==> src/rtl/phase_sequencer_if.sv <==
// Bundle of the phase sequencer's control and status signals.
//   run, mem_op, halt, mem_ack : driven by the instruction source / memory
//   phase[4:0]                 : one-hot F,R,X,M,W (0 when no instruction active)
//   mem_req, busy, halted, err : status decodes of the sequencer state
//   retired[31:0]              : number of completed W phases
// Modport slave is the sequencer's view; master is the environment's view.
interface phase_sequencer_if;
    logic        run;
    logic        mem_op;
    logic        halt;
    logic        mem_ack;
    logic [4:0]  phase;
    logic        mem_req;
    logic        busy;
    logic        halted;
    logic        err;
    logic [31:0] retired;

    modport slave (
        input  run, mem_op, halt, mem_ack,
        output phase, mem_req, busy, halted, err, retired
    );

    modport master (
        output run, mem_op, halt, mem_ack,
        input  phase, mem_req, busy, halted, err, retired
    );
endinterface

==> src/rtl/phase_sequencer.sv <==
// Five-phase instruction sequencer (Fetch, Read, eXecute, Memory, Writeback).
//   clk   : clock, all state changes on the rising edge
//   n_rst : synchronous active-low reset
//   bus   : phase_sequencer_if.slave carrying run/mem_op/halt/mem_ack in and
//           phase/mem_req/busy/halted/err/retired out
// Memory phases (F, and M when the instruction uses memory) wait for mem_ack;
// waiting WAIT_LIMIT cycles without an ack drops into a terminal ERROR state.
// All outputs are flops loaded from the next-state decode, so they carry no
// combinational path from the inputs.
module phase_sequencer #(
    parameter int unsigned WAIT_LIMIT = 16
) (
    input  logic               clk,
    input  logic               n_rst,
    phase_sequencer_if.slave   bus
);

    localparam int CW = (WAIT_LIMIT > 1) ? $clog2(WAIT_LIMIT) : 1;
    localparam logic [CW-1:0] LAST_WAIT = CW'(WAIT_LIMIT - 1);

    typedef enum logic [2:0] {
        S_IDLE   = 3'd0,
        S_F      = 3'd1,
        S_R      = 3'd2,
        S_X      = 3'd3,
        S_M      = 3'd4,
        S_W      = 3'd5,
        S_HALTED = 3'd6,
        S_ERROR  = 3'd7
    } state_t;

    state_t        state_r;
    state_t        state_next_s;
    logic          mop_r;
    logic          mop_next_s;
    logic [CW-1:0] wait_cnt_r;
    logic [CW-1:0] wait_cnt_next_s;
    logic          retire_s;

    logic [4:0]    phase_r;
    logic          mem_req_r;
    logic          busy_r;
    logic          halted_r;
    logic          err_r;
    logic [31:0]   retired_r;

    // One-hot phase decode of a state; non-instruction states decode to zero.
    function automatic logic [4:0] phase_of(input state_t s);
        logic [4:0] p;
        case (s)
            S_F:     p = 5'b00001;
            S_R:     p = 5'b00010;
            S_X:     p = 5'b00100;
            S_M:     p = 5'b01000;
            S_W:     p = 5'b10000;
            default: p = 5'b00000;
        endcase
        return p;
    endfunction

    // Next-state, memory-op latch and wait-counter logic.
    always_comb begin
        state_next_s    = state_r;
        mop_next_s      = mop_r;
        wait_cnt_next_s = wait_cnt_r;
        retire_s        = 1'b0;
        case (state_r)
            S_IDLE: begin
                if (bus.run) begin
                    state_next_s    = S_F;
                    wait_cnt_next_s = {CW{1'b0}};
                end else begin
                    state_next_s = S_IDLE;
                end
            end
            S_F: begin
                // Ack wins over a timeout that falls in the same cycle.
                if (bus.mem_ack) begin
                    state_next_s = S_R;
                end else if (wait_cnt_r == LAST_WAIT) begin
                    state_next_s = S_ERROR;
                end else begin
                    wait_cnt_next_s = wait_cnt_r + {{(CW-1){1'b0}}, 1'b1};
                end
            end
            S_R: begin
                state_next_s = S_X;
            end
            S_X: begin
                state_next_s    = S_M;
                mop_next_s      = bus.mem_op;
                wait_cnt_next_s = {CW{1'b0}};
            end
            S_M: begin
                if (!mop_r) begin
                    state_next_s = S_W;
                end else if (bus.mem_ack) begin
                    state_next_s = S_W;
                end else if (wait_cnt_r == LAST_WAIT) begin
                    state_next_s = S_ERROR;
                end else begin
                    wait_cnt_next_s = wait_cnt_r + {{(CW-1){1'b0}}, 1'b1};
                end
            end
            S_W: begin
                retire_s = 1'b1;
                // halt is only looked at here and outranks run.
                if (bus.halt) begin
                    state_next_s = S_HALTED;
                end else if (bus.run) begin
                    state_next_s    = S_F;
                    wait_cnt_next_s = {CW{1'b0}};
                end else begin
                    state_next_s = S_IDLE;
                end
            end
            S_HALTED: begin
                state_next_s = S_HALTED;
            end
            S_ERROR: begin
                state_next_s = S_ERROR;
            end
            default: begin
                state_next_s = S_ERROR;
            end
        endcase
    end

    // State, latch, counter and output registers; outputs follow the next state.
    always_ff @(posedge clk) begin
        if (!n_rst) begin
            state_r    <= S_IDLE;
            mop_r      <= 1'b0;
            wait_cnt_r <= {CW{1'b0}};
            phase_r    <= 5'b00000;
            mem_req_r  <= 1'b0;
            busy_r     <= 1'b0;
            halted_r   <= 1'b0;
            err_r      <= 1'b0;
            retired_r  <= 32'd0;
        end else begin
            state_r    <= state_next_s;
            mop_r      <= mop_next_s;
            wait_cnt_r <= wait_cnt_next_s;
            phase_r    <= phase_of(state_next_s);
            mem_req_r  <= (state_next_s == S_F) || ((state_next_s == S_M) && mop_next_s);
            busy_r     <= |phase_of(state_next_s);
            halted_r   <= (state_next_s == S_HALTED);
            err_r      <= (state_next_s == S_ERROR);
            if (retire_s) begin
                retired_r <= retired_r + 32'd1;
            end else begin
                retired_r <= retired_r;
            end
        end
    end

    assign bus.phase   = phase_r;
    assign bus.mem_req = mem_req_r;
    assign bus.busy    = busy_r;
    assign bus.halted  = halted_r;
    assign bus.err     = err_r;
    assign bus.retired = retired_r;

endmodule

==> src/flat_wrapper.sv <==
// flat-port wrapper written by rule: the top's interface ports become plain ports
module phase_sequencer_flat 
#(
    parameter int unsigned WAIT_LIMIT = 16
)
  (clk, n_rst, bus_run, bus_mem_op, bus_halt, bus_mem_ack, bus_phase, bus_mem_req, bus_busy, bus_halted, bus_err, bus_retired);
  phase_sequencer_if bus_i ();
  input  logic clk;
  input  logic n_rst;
  input wire logic [$bits(bus_i.run)-1:0] bus_run;
  input wire logic [$bits(bus_i.mem_op)-1:0] bus_mem_op;
  input wire logic [$bits(bus_i.halt)-1:0] bus_halt;
  input wire logic [$bits(bus_i.mem_ack)-1:0] bus_mem_ack;
  output wire logic [$bits(bus_i.phase)-1:0] bus_phase;
  output wire logic [$bits(bus_i.mem_req)-1:0] bus_mem_req;
  output wire logic [$bits(bus_i.busy)-1:0] bus_busy;
  output wire logic [$bits(bus_i.halted)-1:0] bus_halted;
  output wire logic [$bits(bus_i.err)-1:0] bus_err;
  output wire logic [$bits(bus_i.retired)-1:0] bus_retired;
  assign bus_i.run = bus_run;
  assign bus_i.mem_op = bus_mem_op;
  assign bus_i.halt = bus_halt;
  assign bus_i.mem_ack = bus_mem_ack;
  assign bus_phase = bus_i.phase;
  assign bus_mem_req = bus_i.mem_req;
  assign bus_busy = bus_i.busy;
  assign bus_halted = bus_i.halted;
  assign bus_err = bus_i.err;
  assign bus_retired = bus_i.retired;
  phase_sequencer #(.WAIT_LIMIT(WAIT_LIMIT)) u_core (.clk(clk), .n_rst(n_rst), .bus(bus_i));
endmodule
==> config.mk <==
export PLATFORM = ihp-sg13g2
export DESIGN_NAME = phase_sequencer_flat
export DESIGN_NICKNAME = d
export VERILOG_FILES = /design/src/rtl/phase_sequencer_if.sv /design/src/rtl/phase_sequencer.sv /design/src/flat_wrapper.sv
export SDC_FILE = /design/constraint.sdc
export NUM_CORES = 1
export LEC_CHECK = 0
export BUFFER_PORTS_ARGS = -buffer_cell sg13g2_buf_2
export CORE_MARGIN = 22
export CORE_UTILIZATION = 55
export DETAILED_ROUTE_END_ITERATION = 8
export HOLD_SLACK_MARGIN = 0.15
export PLACE_DENSITY_LB_ADDON = 0.3
export SYNTH_ARGS = -nofsm -noshare
export SYNTH_HDL_FRONTEND = slang
export SYNTH_SLANG_ARGS = --single-unit
==> constraint.sdc <==
create_clock -name clk -period 2 [get_ports clk]
set_input_delay 0.5 -clock clk [delete_from_list [all_inputs] [get_ports clk]]
set_output_delay 0.5 -clock clk [all_outputs]
set_load 0.05 [all_outputs]
Word-level counts from Yosys, hierarchy flattened
Index checks and enable logic that the tools add are counted.
{ "word_totals": {"ff_bits": 49, "inputBits": 6} }
{ "classes": {"add_sub_neg": 2, "n_eq_ne": 17, "mux": 17, "reduce_logical": 6} }
{ "op_table": {"columns": ["op", "count"], "rows": [
  ["$add 32x1->32 const B", 1],
  ["$pmux 5 s5", 1],
  ["$eq 3x3->1 const B", 8],
  ["$pmux 3 s8", 1],
  ["$mux 4", 5],
  ["$pmux 4 s5", 1],
  ["$mux 3", 5],
  ["$eq 3x2->1 const B", 4],
  ["$eq 3x1->1 const B", 2],
  ["$mux 5", 1],
  ["$reduce_bool 5->1", 1],
  ["$reduce_or 5->1", 1],
  ["$add 4x1->4 const B", 1],
  ["$eq 4x4->1 const B", 1],
  ["$logic_not 3->1", 1],
  ["$mux 1", 3],
  ["$reduce_and 3->1", 1],
  ["$ne 2x1->1 const B", 1],
  ["$ne 2x2->1 const B", 1],
  ["$logic_and 1x1->1", 1],
  ["$logic_or 1x1->1", 1]
]} }

Longest topological paths before layout
Gate-level depths: netlist (run 1).
{ "logic_depth": {"word_depth": 9, "depth_mapped": 7, "ltp_nobuf": 5} }

Least setup slack after synthesis (run 1)
Ideal clock, no wire load.
{ "synth_timing": {"path_type": "register -> register", "start": "reg u_core.retired_r[0], in the netlist u_core.bus.retired[0]", "end": "reg u_core.retired_r[26], in the netlist u_core.bus.retired[26]", "arrival_time_ns": 1.363, "required_ns": 1.874, "path_slack_ns": 0.511, "stages_incl_launch_ff": 7, "synth_period_minus_slack_ns": 1.489, "cell_sequence": "dfrbpq_1 nand4_1 nor2_2 nand4_1 buf_4 or3_1 a21oi_1"} }
{ "synth_via": {"elab_chain_len": 1} }
{ "synth_rtl": {"columns": ["element", "line_no", "text"], "rows": [
  ["from (decl)", "phase_sequencer.sv:45", "logic [31:0] retired_r;"],
  ["from (signal assigned)", "phase_sequencer.sv:151", "retired_r <= retired_r + 32'd1;"],
  ["from (signal assigned)", "phase_sequencer.sv:153", "retired_r <= retired_r;"],
  ["$add 32x1->32", "phase_sequencer.sv:151", null]
]} }
No other way between the ends.
A chain may end at the register's enable or synchronous reset.

Worst setup path in the final report (run 1)
{ "layout_timing": {"start": "reg u_core.retired_r[4], in the netlist u_core.bus.retired[4]", "end": "reg u_core.retired_r[21], in the netlist u_core.bus.retired[21]"} }
Same word-level chain as after synthesis.

==> results.md, run 1 <==
- The flow ran to the end, and the final reports show no timing, DRC or antenna violations.
- The longest clock path from root to sink contains 2 buffers.
- In this run the worst path has a maximum fanout of 8.
- The die covers 18200 sq um.
- For this run, the number of Yosys warnings is 1.
- After global routing the overflow that remains totals 0.
- The initial core utilization is 57.5%.
- The smallest clock period supported by the final layout is computed as 1.66 ns.
- Summed over all cells, the static leakage comes to 173 nW.
- In this design, the stage delay of the slowest critical-path cell is 0.39 ns.
- After the last flow step, the layout net total stands at 384.
- Setup repair after global routing left no endpoint under its margin.
- The highest layer used for signal routing is Metal4.
- The max-slew violation count is 0.
- The maximum number of pins on one net before global-route repair is 9.
- Based on the critical path, the design can be clocked at up to 604 MHz.
- The synthesized netlist occupies a cell area of 4540 sq um.
- The routed length on Metal2 is 4470 microns.
- In this run, distinct cell masters in the synthesized netlist total 29.
- The die is 135 microns tall.
- Global routing used 6.42% of the available tracks across all layers.
- The well tap count is 0.
- The sequential fraction of the synthesis area is 52.9%.
- The H-tree level count is 3.
- Across the routed clock network, the largest skew measured is 0.00348 ns.
- The worst setup path endpoint is u_core.bus.retired[21].
- In this run the power density over the cells is 338 nW/um^2.
- The data required time at the worst endpoint is 2.10 ns.
- The routed wire length is 8120 microns.
- The wire length per cell after detailed routing is 21.2 microns.
- Summed over all instances, the cell type with the most area after synthesis is sg13g2_dfrbpq_1.
- The die outline width is 135 microns.
- After the first detailed-routing iteration, the DRC count stood at 123.
- The slew at the pin closest to its max-slew limit is 0.473 ns.
- The setup slack on the worst flop-to-flop path is 0.34 ns.
- For this run, the leading register cell type out of synthesis is sg13g2_dfrbpq_1.
- The site row count is 23.
- The worst voltage drop across the vdd grid is 6.24 mV.
- The start point of the critical path is u_core.bus.retired[4].
- Among the stages of the critical path, the cell type that occurs most often is sg13g2_nand4_1.
- STA puts the critical path data arrival time at 1.76 ns.
- Clock-pin slew was measured on the worst setup and hold paths at 0.05 ns.
- The number of cells on the worst reg-to-reg path is 6.
- 0 antenna diodes ended up in the layout.
- Pin placement for this block handled 47 I/O pins.
- The kind of critical path is register to register.
- The post-layout worst setup margin is 0.344 ns.
- The reg-to-reg startpoint is u_core.bus.retired[4].
- The number of hold buffers added after CTS was 0.
- OpenSTA, run right after detailed placement, puts the worst setup slack at 0.391 ns.
- The worst min-delay path category is register to register.
- Once the clock tree was built, the resizer swapped 0 gates to a different size.
- Walking the worst path, the cells encountered are nand4_1, nor3_2, nand4_1, buf_1, or3_1, a21oi_1.
- The average cell area after synthesis is 16.7 sq um.
- From synthesis to final layout, the design area changed by 20.7%.
- The share of synthesized area in the top cell type comes to 52.9%.
- Power comes to 1.85 mW.
- The element type at the critical path end is a register.
- The slowest library cell on the worst path is sg13g2_nand4_1.
- The setup TNS is 0 ns.
- The tree is rooted in a sg13g2_buf_4.
- The worst slew margin relative to its limit is 81.1%.
- The endpoint of the lowest-slack register-to-register path is u_core.bus.retired[21].
- The cell count after synthesis came out at 271.
- The wire length of the first global-routing pass is 12900 microns.
- The tree built by TritonCTS fans out to 49 sinks.
- The initial antenna violation count is 0.
- The clock tree from TritonCTS is built.
- The remaining design rule violation count is 0.
- Dividing the final minimum period by the clock period gives 82.8%.
- The congestion estimate from routability-driven global placement came to 0.504.
- The total clock buffers created by CTS is 9.
- The via count of the first global-routing pass is 2100.
- The number of setup violations in the final report is 0.
- After synthesis, the cell types taking the most area are sg13g2_dfrbpq_1, sg13g2_nor2_1, sg13g2_xor2_1.
- The routed layout has 2108 vias.
- The latest clock arrival within the worst-skew pair is 0.23 ns.
- The number of iterations in the first detailed-routing pass is 4.
- The floorplan step defined a core boundary enclosing 7890 sq um.
- At the end of the flow the core is filled with cells to 69.4%.
- The synthesis-stage register bit count is 49.
- The final number of hold-violating endpoints is 0.
- In this run the tool buffered the top-level ports with 46 buffer cells.
- The routed length on Metal3 is 3450 microns.
- The sort of element at the start of the critical path is a register.
- The number of nets with antenna violations after detailed routing is 0.
- Across the run, the number of max-cap violations was 0.
- Buffers added to address setup during post-CTS repair amount to 0.
- Of the cells placed in the final design, the portion with a size suffix greater than 1 is 14.9%.
- The HPWL after detailed placement is 6370 microns.
- The number of max-fanout violations in the final report is 0.
- The wire length on Metal4 is 201 microns.
- The number of vias per cell is 5.50.
-- worst min path at each step --
stage / from / endpoint / cells past startpoint
CTS: u_core.wait_cnt_r[3] / u_core.wait_cnt_r[3] / 2
global placement: u_core.wait_cnt_r[3] / u_core.wait_cnt_r[3] / 2
global route: u_core.wait_cnt_r[3] / u_core.wait_cnt_r[3] / 2
floorplan: u_core.wait_cnt_r[3] / u_core.wait_cnt_r[3] / 2
finish: u_core.wait_cnt_r[3] / u_core.wait_cnt_r[3] / 2
detailed placement: u_core.wait_cnt_r[3] / u_core.wait_cnt_r[3] / 2
-- worst max-delay path: cells and delay by family (launching register included) --
| family | cells | cell delay (ns) |
|---|---|---|
| AND/OR/NAND/NOR | 4 | 0.98 |
| flip-flops | 1 | 0.25 |
| AO/OA/AOI/OAI | 1 | 0.07 |
| buffers and inverters | 1 | 0.23 |
-- synthesized netlist by cell type, drive strengths merged, types with 7 or more instances --
cell type  number
inv            12
and2            7
nand2b          7
a21oi          22
nand3          15
nand2          19
xnor2           7
nor3            7
nand4          11
buf            10
or3            11
xor2           15
nor2           31
nor2b           8
o21ai          19
dfrbpq         49
-- cell families (layout without fill, tap and decap cells) --
logic type                Yosys count  after routing  share of synthesized area (%)
buffers and inverters              22             86                           3.24
muxes                               1              1                          0.400
AOI/OAI and AO/OA                  46             46                           9.76
other                               1             49                          0.160
and+or+nand+nor                   130            130                           26.5
DFF                                49             49                           52.9
xor gates and xnor gates           22             22                           7.04
-- final cells by class --
type	count	area, sq um
inverters	12	65.3
multi-input cells	199	1980
tie cells	49	356
fillers	393	2410
flip-flops and latches	49	2400
clock buffers	9	131
repair buffers	58	504
clock inverters	7	38.1
-- stage by stage --
| step | hold WS (ns) | instances | cell area [sq um] |
|---|---|---|---|
| 6_report | 0.313 | 383 | 5480 |
| 5_1_grt | 0.343 | 383 | 5480 |
| 4_1_cts | 0.311 | 383 | 5480 |
| 3_5_place_dp | 0.296 | 367 | 5310 |
| 3_3_place_gp | 0.279 | 367 | 5310 |
| 2_1_floorplan | 0.265 | 319 | 4880 |
-- per-layer routing --
layer,vias up,GRT usage [%]
Metal5,-,0
Metal4,0,0.0528
Metal3,38,9.16
Metal2,928,17.6
Metal1,1142,-
-- flip-flops by register name, summed over array words and instances, names as in the netlist --
register and cells:
u_core.bus.err 1, u_core.bus.phase 5, u_core.mop_r 1, u_core.bus.busy 1, u_core.bus.halted 1, u_core.bus.retired 32, u_core.wait_cnt_r 4, u_core.state_r 3
u_core.bus.mem_req 1
-- power breakdown --
part	switching (mW)	internal, mW
logic	0.0813	0.0341
clock network	0.212	0.176
registers	0.00587	1.34
total	0.299	1.55
-- cell usage in the layout, fill, tap and decap left out, types with 4 or more instances in the layout --
cell type | synthesis | layout
sg13g2_a21oi_1 | 22 | 22
sg13g2_a221oi_1 | 4 | 4
sg13g2_and2_1 | 7 | 7
sg13g2_buf_1 | 8 | 12
sg13g2_buf_2 | 1 | 46
sg13g2_buf_4 | 1 | 9
sg13g2_dfrbpq_1 | 49 | 49
sg13g2_inv_1 | 12 | 19
sg13g2_nand2_1 | 19 | 19
sg13g2_nand2b_1 | 7 | 7
sg13g2_nand3_1 | 15 | 15
sg13g2_nand4_1 | 11 | 11
sg13g2_nor2_1 | 30 | 30
sg13g2_nor2b_1 | 8 | 8
sg13g2_nor3_1 | 6 | 6
sg13g2_nor4_1 | 4 | 4
sg13g2_o21ai_1 | 19 | 19
sg13g2_or3_1 | 11 | 11
sg13g2_tiehi | 1 | 49
sg13g2_xnor2_1 | 7 | 7
sg13g2_xor2_1 | 15 | 15
No activity file was read; power rests on OpenSTA's default activity.
==> run 2, diff against run 1 <==
--- a/config.mk
+++ b/config.mk
@@ -5,6 +5,7 @@
 export SDC_FILE = /design/constraint.sdc
 export NUM_CORES = 1
 export LEC_CHECK = 0
+export ABC_AREA = 1
 export BUFFER_PORTS_ARGS = -buffer_cell sg13g2_buf_2
 export CORE_MARGIN = 22
 export CORE_UTILIZATION = 55
==> constraint.sdc (replaced) <==
create_clock -name clk -period 1.7 [get_ports clk]
set_input_delay 0.425 -clock clk [delete_from_list [all_inputs] [get_ports clk]]
set_output_delay 0.425 -clock clk [all_outputs]
set_load 0.05 [all_outputs]
==> run 2 against run 1 <==
Against the previous run: the run now ends with negative setup slack unresolved; die area down 5.1%; global-route usage grew 0.13 points; cell area increased by 2.1%; clock power grew 18%; non-clock buffer count increased by 37; flip-flop and latch count stayed put; clock skew rose by 0.0034 ns; synthesized area down 7.6%; largest cell class unchanged; highest routed layer is now Metal5.
==> results.md, run 2 <==
- The flow ran to the end, but the final reports show violations.
- The final reports fail on negative setup slack.
- The cell-internal power is 1.82 mW.
- The share of total power dissipated in combinational logic is 5.9%.
- TritonCTS built the clock tree.
- The first routing iteration left 111 violations.
- The remaining design rule violation count is 0.
- The count of unique library cells instantiated by Yosys is 24.
- In the detailed route, the total length drawn on Metal4 is 465 microns.
- The die outline width is 131 microns.
- The routed wire length is 7910 microns.
- The number of max-fanout violations in the final report is 0.
- After floorplanning, the core was divided into 22 placement rows.
- The highest metal layer carrying signal wires in the routed design is Metal5.
- Prior to clock tree synthesis, the placed netlist has a worst setup slack of -0.296 ns.
- The via total after detailed routing is 2163.
- Detailed placement finished with a half-perimeter wire length of 5880 microns.
- The biggest area contributor in the post-synthesis netlist is sg13g2_dfrbpq_1.
- In the synthesized netlist the dominant register cell turns out to be sg13g2_dfrbpq_1.
- The worst setup path endpoint is u_core.bus.retired[31].
- For flop-to-flop paths, the worst setup slack is -0.43 ns.
- Derived from the worst setup path, the maximum achievable clock frequency is 469 MHz.
- Setup repair after global routing could not meet its margin everywhere.
- In this run the tool buffered the top-level ports with 46 buffer cells.
- In the layout the commonest cells are sg13g2_inv_1, sg13g2_buf_2, sg13g2_tiehi, sg13g2_nor2_1, sg13g2_dfrbpq_1.
- The H-tree was split into 3 levels.
- In the detailed route, the total length drawn on Metal3 is 2930 microns.
- The worst setup path is of the register to register kind.
- The clock skew is 0.00690 ns.
- The die is 131 microns tall.
- Routability-driven placement finished with a final weighted congestion of 0.498.
- For this run, the total global-route usage over all layers was measured as 6.55%.
- The number of nets with antenna violations after detailed routing is 0.
- The most common cell in the synthesized netlist is sg13g2_nor2_1.
- After synthesis, the most frequently instantiated cells are sg13g2_nor2_1, sg13g2_dfrbpq_1, sg13g2_inv_1, sg13g2_nand2_1, sg13g2_nor3_1.
- The worst hold slack after final layout is 0.295 ns.
- After layout, the design draws a total of 2.17 mW.
- The synthesis-stage register bit count is 49.
- The wire length of the first global-routing pass is 12800 microns.
- The number of vias per cell is 5.04.
- The placeable core area is 7220 sq um.
- The repair_antennas step left the layout with diodes totalling 0.
- Measured against its own limit, the worst slew margin works out to 91.0%.
- Relative to the synthesized area, the layout overhead comes to 33.4%.
- The final critical path takes up 125% of the cycle.
- The clock tree root driver cell is sg13g2_buf_4.
- The via count of the first global-routing pass is 2142.
- The start point of the critical path is u_core.bus.retired[1].
- The share of total power consumed by net switching is 16.1%.
- The maximum number of pins on one net before global-route repair is 9.
- The final layout contains 430 nets.
- Across the run, the number of max-cap violations was 0.
- The die outline area is 17200 sq um.
- The initial antenna violation count is 0.
- In the final routing, the length of wire on Metal2 measures 4490 microns.
- In this run the worst hold path is classified as register to register.
- The well tap count is 0.
- The slew at the pin closest to its max-slew limit is 0.225 ns.
- The max-slew violation count is 0.
- The clock period minus final worst setup slack is 2.13 ns.
- The start point of the worst hold path is u_core.wait_cnt_r[2].
- Clock-pin slew was measured on the worst setup and hold paths at 0.05 ns.
- The number of instances on the worst hold path is 2.
- Setup violations remaining at the end of the flow were counted as 14.
- The sort of element at the start of the critical path is a register.
- STA classifies the critical path endpoint as a register.
- The register with the most flip-flops in the layout has 32 of them.
- The clock network burns 21.1% of the power.
- The slowest library cell on the worst path is sg13g2_nand4_1.
- The synthesized netlist cell count is 274.
- In the post-synthesis netlist, the biggest area contributors are sg13g2_dfrbpq_1, sg13g2_nor2_1, sg13g2_nor3_1.
- The average cell area after synthesis is 15.3 sq um.
- The initial utilization of the core area, before any placement, comes to 58.0%.
- The reg-to-reg startpoint is u_core.bus.retired[1].
- Pin placement for this block handled 47 I/O pins.
- Once routing completed, OpenROAD measured the worst setup slack at -0.433 ns.
- For the worst setup path, the data required time is 1.82 ns.
- The final number of hold-violating endpoints is 0.
- The worst-path maximum fanout is 4.
- For this run, the number of Yosys warnings is 1.
- The total number of clock tree sinks is 49.
- Before antenna repair, the detailed router went through 4 iterations.
- The synthesized netlist occupies a cell area of 4190 sq um.
- The latest clock arrival within the worst-skew pair is 0.23 ns.
- The part of the power in registers is 73.0%.
- Summed over all cells, the static leakage comes to 129 nW.
- The wire length per cell after detailed routing is 18.4 microns.
- The clock tree buffer depth is 2.
- The total power divided by cell area is 389 nW/um^2.
- The signal on the critical path passes through nand2_2, nor3_2, nand4_1, nor3_2, buf_1, nand4_1, nor3_2, nand4_1, nor3_2, nand4_1, nor3_2, buf_1, nand4_1, nand2_1, nor2b_2.
- The analysis attributes to net switching a power of 350 uW.
- The endpoint of the lowest-slack register-to-register path is u_core.bus.retired[31].
- The depth of the most critical reg-to-reg path is 15.
- In this design, the stage delay of the slowest critical-path cell is 0.21 ns.
- The worst voltage drop across the vdd grid is 6.84 mV.
- The endpoint arrival time on the critical path is 2.25 ns.
- Of the cells placed in the final design, the portion with a size suffix greater than 1 is 23.3%.
- The total clock buffers created by CTS is 9.
- For this run the aggregate overflow at the end of global routing stands at 0.
- In this run the biggest area consumer among cell types represents 57.2% of the synthesized area.
- The sequential fraction of the synthesis area is 57.2%.
## run 2: changes by cell type in the layout (fill, tap and decap cells not counted), sizes merged, moves of 11 or more
cell,previous run,this run
a21oi,22,9
buf,67,104
inv,19,56
nand2,19,33
nor2,31,53
nor3,7,37
o21ai,19,8
or3,11,0
xor2,15,0
## run 2: power groups by stage
stage | sequential [mW] | clock, mW | combinational (mW)
after floorplan | 1.63 | 0 | 0.0696
after global placement | 1.61 | 0 | 0.121
after detailed placement | 1.61 | 0 | 0.124
after CTS | 1.58 | 0.473 | 0.126
after global routing | 1.58 | 0.518 | 0.144
final | 1.59 | 0.459 | 0.129
## run 2: layout make-up
cell class	count	area, sq um
sequential	49	2410
fill	329	1630
multi-input combinational	171	1570
timing repair buffer	95	811
tie	49	356
inverter	49	279
clock buffer	9	131
clock inverter	7	38.1
## run 2: how the worst min path moves through the flow
stage / to / slack (ns)
floorplan: u_core.wait_cnt_r[2] / 0.26
global placement: u_core.wait_cnt_r[2] / 0.27
detailed placement: u_core.wait_cnt_r[2] / 0.29
CTS: u_core.wait_cnt_r[2] / 0.30
global route: u_core.wait_cnt_r[2] / 0.31
finish: u_core.wait_cnt_r[2] / 0.29
## run 2: per-stage QoR
stage | cell area (sq um) | utilization, % | setup TNS, ns | cells
2_1_floorplan | 4560 | - | -3.27 | 322
3_3_place_gp | 5190 | 71.8 | -1.03 | 397
3_5_place_dp | 5190 | 71.8 | -2.31 | 397
4_1_cts | 5610 | 77.7 | -2.42 | 434
5_1_grt | 5590 | 77.4 | -7.52 | 429
6_report | 5590 | 77.4 | -4.38 | 429
## run 2: kinds of logic after synthesis
family          share of synthesized area, %
compound gates                          4.89
xor+xnor                               0.346
buf+inv                                 7.05
flops                                   57.2
other cells                            0.173
simple gates                            30.3
## run 2: critical path: cells and delay by family, from the launching register on
kind                   cells  cell delay, ns
flip-flops                 1            0.20
AND/OR/NAND/NOR           13            1.62
buffers and inverters      2            0.22
## run 2: what timing repair did
| action | 4_1_cts | 5_1_grt |
|---|---|---|
| hold buffers | 0 | 0 |
| setup buffers | 21 | 6 |
| pin swaps | 7 | 5 |
| setup endpoints to repair | 13 | 21 |
| resized for setup | 26 | 6 |
## run 2: metal layers
metal	vias up	global-route usage [%]
Metal1	1166	-
Metal2	927	18.5
Metal3	68	8.53
Metal4	2	0.510
Metal5	-	0
==> run 3, diff against run 2 <==
--- a/config.mk
+++ b/config.mk
@@ -6,12 +6,13 @@
 export NUM_CORES = 1
 export LEC_CHECK = 0
 export ABC_AREA = 1
-export BUFFER_PORTS_ARGS = -buffer_cell sg13g2_buf_2
 export CORE_MARGIN = 22
 export CORE_UTILIZATION = 55
 export DETAILED_ROUTE_END_ITERATION = 8
+export DONT_BUFFER_PORTS = 1
 export HOLD_SLACK_MARGIN = 0.15
 export PLACE_DENSITY_LB_ADDON = 0.3
+export SLEW_MARGIN = 20
 export SYNTH_ARGS = -nofsm -noshare
 export SYNTH_HDL_FRONTEND = slang
 export SYNTH_SLANG_ARGS = --single-unit
==> run 3 against run 2 <==
Against the previous run: the flow still finishes with violations (negative setup slack); sequential power about the same; clock skew is 0.0026 ns lower; power shrank 0.71%; sequential share of layout area grew 2.2 points; die area unchanged.
==> results.md, run 3 (synthesis gave the netlist of run 2 again) <==
- The worst setup path is of the register to register kind.
- The signal on the critical path passes through nand2_2, nor3_2, nand4_1, buf_1, nor3_2, nand4_1, nor3_2, nand4_1, nor3_2, nand4_1, nor3_2, buf_2, nand4_1, nand2_1, nor2b_2.
- The die is 131 microns wide.
- The initial antenna violation count is 0.
- The maximum number of pins on one net before global-route repair is 9.
- The HPWL after detailed placement is 5770 microns.
- The total power divided by cell area is 406 nW/um^2.
- The count of nets left with antenna violations once routing finished came out at 0.
- The number of max-fanout violations in the final report is 0.
- STA classifies the critical path endpoint as a register.
- The number of setup violations in the final report is 13.
- The wire length per cell after detailed routing is 18.8 microns.
- The final reports fail on negative setup slack.
- The number of iterations in the first detailed-routing pass is 4.
- After detailed routing, the Metal3 layer carries 2960 microns of wire.
- The wire length of the first global-routing pass is 12400 microns.
- The remaining design rule violation count is 0.
- The total number of clock tree sinks is 49.
- The max-slew violation count was 0.
- The portion of the clock cycle consumed by the worst path in the final layout is 118%.
- The setup TNS is -2.88 ns.
- The number of vias per cell is 5.02.
- The run finished, with violations left.
- The site row count is 22.
- Once the floorplan was initialized, standard cells occupied 58.0% of the core.
- The latest clock arrival within the worst-skew pair is 0.23 ns.
- From bottom edge to top edge, the die measures 131 microns.
- The slowest stage of the critical path is the sg13g2_dfrbpq_2 cell.
- The largest single stage delay on the critical path is 0.20 ns.
- The H-tree level count is 3.
- The total overflow left after global routing is 0.
- In the layout the commonest cells are sg13g2_buf_1, sg13g2_inv_1, sg13g2_tiehi, sg13g2_nor2_1, sg13g2_dfrbpq_1.
- The via total after detailed routing is 2032.
- The register with the most flip-flops in the layout has 32 of them.
- In the final layout, the share of cells above drive strength 1 is 13.6%.
- The clock period minus final worst setup slack is 2.00 ns.
- Relative to the synthesized area, the layout overhead comes to 26.9%.
- The worst min-delay path category is input port to register.
- The port buffer count is 0.
- The routability congestion estimate is 0.495.
- After floorplanning, the core was sized to cover 7220 sq um.
- For this block, wires on Metal2 add up to 4440 microns.
- For this design the top-level I/O count stands at 47.
- The count of maximum capacitance violations is 0.
- The filler cells instantiated in the layout total 346.
- The depth of the most critical reg-to-reg path is 15.
- The clock tree root driver cell is sg13g2_buf_4.
- Setup slack on the critical path of the routed design comes to -0.302 ns.
- The number of antenna diodes in the final layout is 0.
- The floorplan step defined a die boundary enclosing 17200 sq um.
- No sink is reached through more buffers than the 2 on the longest clock path.
- The number of instances on the worst hold path is 2.
- At the pin with the least slew margin, the transition time is 0.290 ns.
- TritonCTS built the clock tree.
- The design received a total of 0 well taps at floorplan.
- The clock skew is 0.00430 ns.
- The library cell used most frequently in the layout, excluding fill and tap cells, is sg13g2_buf_1.
- The highest clock rate is 499 MHz.
- For the worst setup path, the data required time is 1.82 ns.
- Headroom to the max-slew limit came out at 88.4%.
- The worst voltage drop across the vdd grid is 3.99 mV.
- The power consumption is 2.16 mW.
- Clock tree synthesis inserted a total of 9 buffers.
- The sort of element at the start of the critical path is a register.
- The wire length on Metal4 is 215 microns.
- Setup repair after global routing could not meet its margin everywhere.
- The initial DRC count is 77.
- Clock-pin slew was measured on the worst setup and hold paths at 0.05 ns.
- The total routing usage reported by global routing is 6.45%.
- The final number of hold-violating endpoints came to 0.
- Summed over all cells, the static leakage comes to 139 nW.
- Wires add up to 7620 microns.
- The net count of the finished layout is 406.
- In this run the worst path has a maximum fanout of 3.
- The endpoint arrival time on the critical path is 2.12 ns.
- The via count of the first global-routing pass is 2035.
## run 3: changes by cell type in the layout (fill, tap and decap cells not counted), moves of 2 or more
cell	previous run	this run
sg13g2_nand2_2	11	9
sg13g2_buf_2	49	6
sg13g2_buf_8	2	0
sg13g2_buf_1	44	65
sg13g2_nor3_1	30	27
sg13g2_nor3_2	7	10
sg13g2_nand2_1	22	24
## run 3: layout make-up
type                            count  area (sq um)  share of cell area, %
Sequential cell                    49          2410                   45.3
Clock buffer                        9           131                   2.46
Clock inverter                      7          38.1                  0.716
Timing Repair Buffer               71           526                   9.89
Multi-Input combinational cell    171          1580                   29.8
Inverter                           49           278                   5.22
Tie cell                           49           356                   6.68
## run 3: metrics by stage
stage          hold WS (ns)  cells  setup slack, ns  instance area, sq um  util (%)
4_1_cts               0.268    418           -0.242                  5370      74.3
6_report              0.276    405           -0.302                  5320      73.6
3_3_place_gp          0.272    369           -0.185                  4900      67.9
2_1_floorplan         0.265    322           -0.443                  4560         -
5_1_grt               0.262    405           -0.542                  5320      73.6
3_5_place_dp          0.293    369           -0.292                  4900      67.9
## run 3: worst max-delay path: cells and delay by family, from the launching register on
family / cells / cell delay, ns
AND/OR/NAND/NOR: 13 / 1.45
buffers and inverters: 2 / 0.24
flip-flops: 1 / 0.20
## run 3: final timing paths
check / startpoint / endpoint / slack (ns)
hold reg to reg: u_core.wait_cnt_r[2] / u_core.wait_cnt_r[2] / 0.31
setup reg to reg: u_core.bus.retired[0] / u_core.bus.retired[31] / -0.30
hold / removal: n_rst / u_core.bus.retired[28] / 0.28
setup / recovery: u_core.bus.retired[0] / u_core.bus.retired[31] / -0.30
## run 3: metal layers
metal   vias up  global-route usage [%]  part of all wire [%]
Metal2      866                    17.8                    58
Metal4        0                   0.752                   2.8
Metal3       45                    8.51                    39
Metal5        -                       0                     0
Metal1     1121                       -                     -
## run 3: where the power goes
part / switching (mW) / total, mW / internal, mW
Combinational: 0.0682 / 0.0936 / 0.0254
Sequential: 0.0252 / 1.61 / 1.58
Clock: 0.250 / 0.457 / 0.207
Total: 0.343 / 2.16 / 1.81
## run 3: what timing repair did
action,CTS,global route
hold buffers,0,0
setup buffers,33,6
cloned,0,0
pin swaps,5,10
setup endpoints to repair,13,23
hold endpoints to repair,0,0
resized for setup,16,13
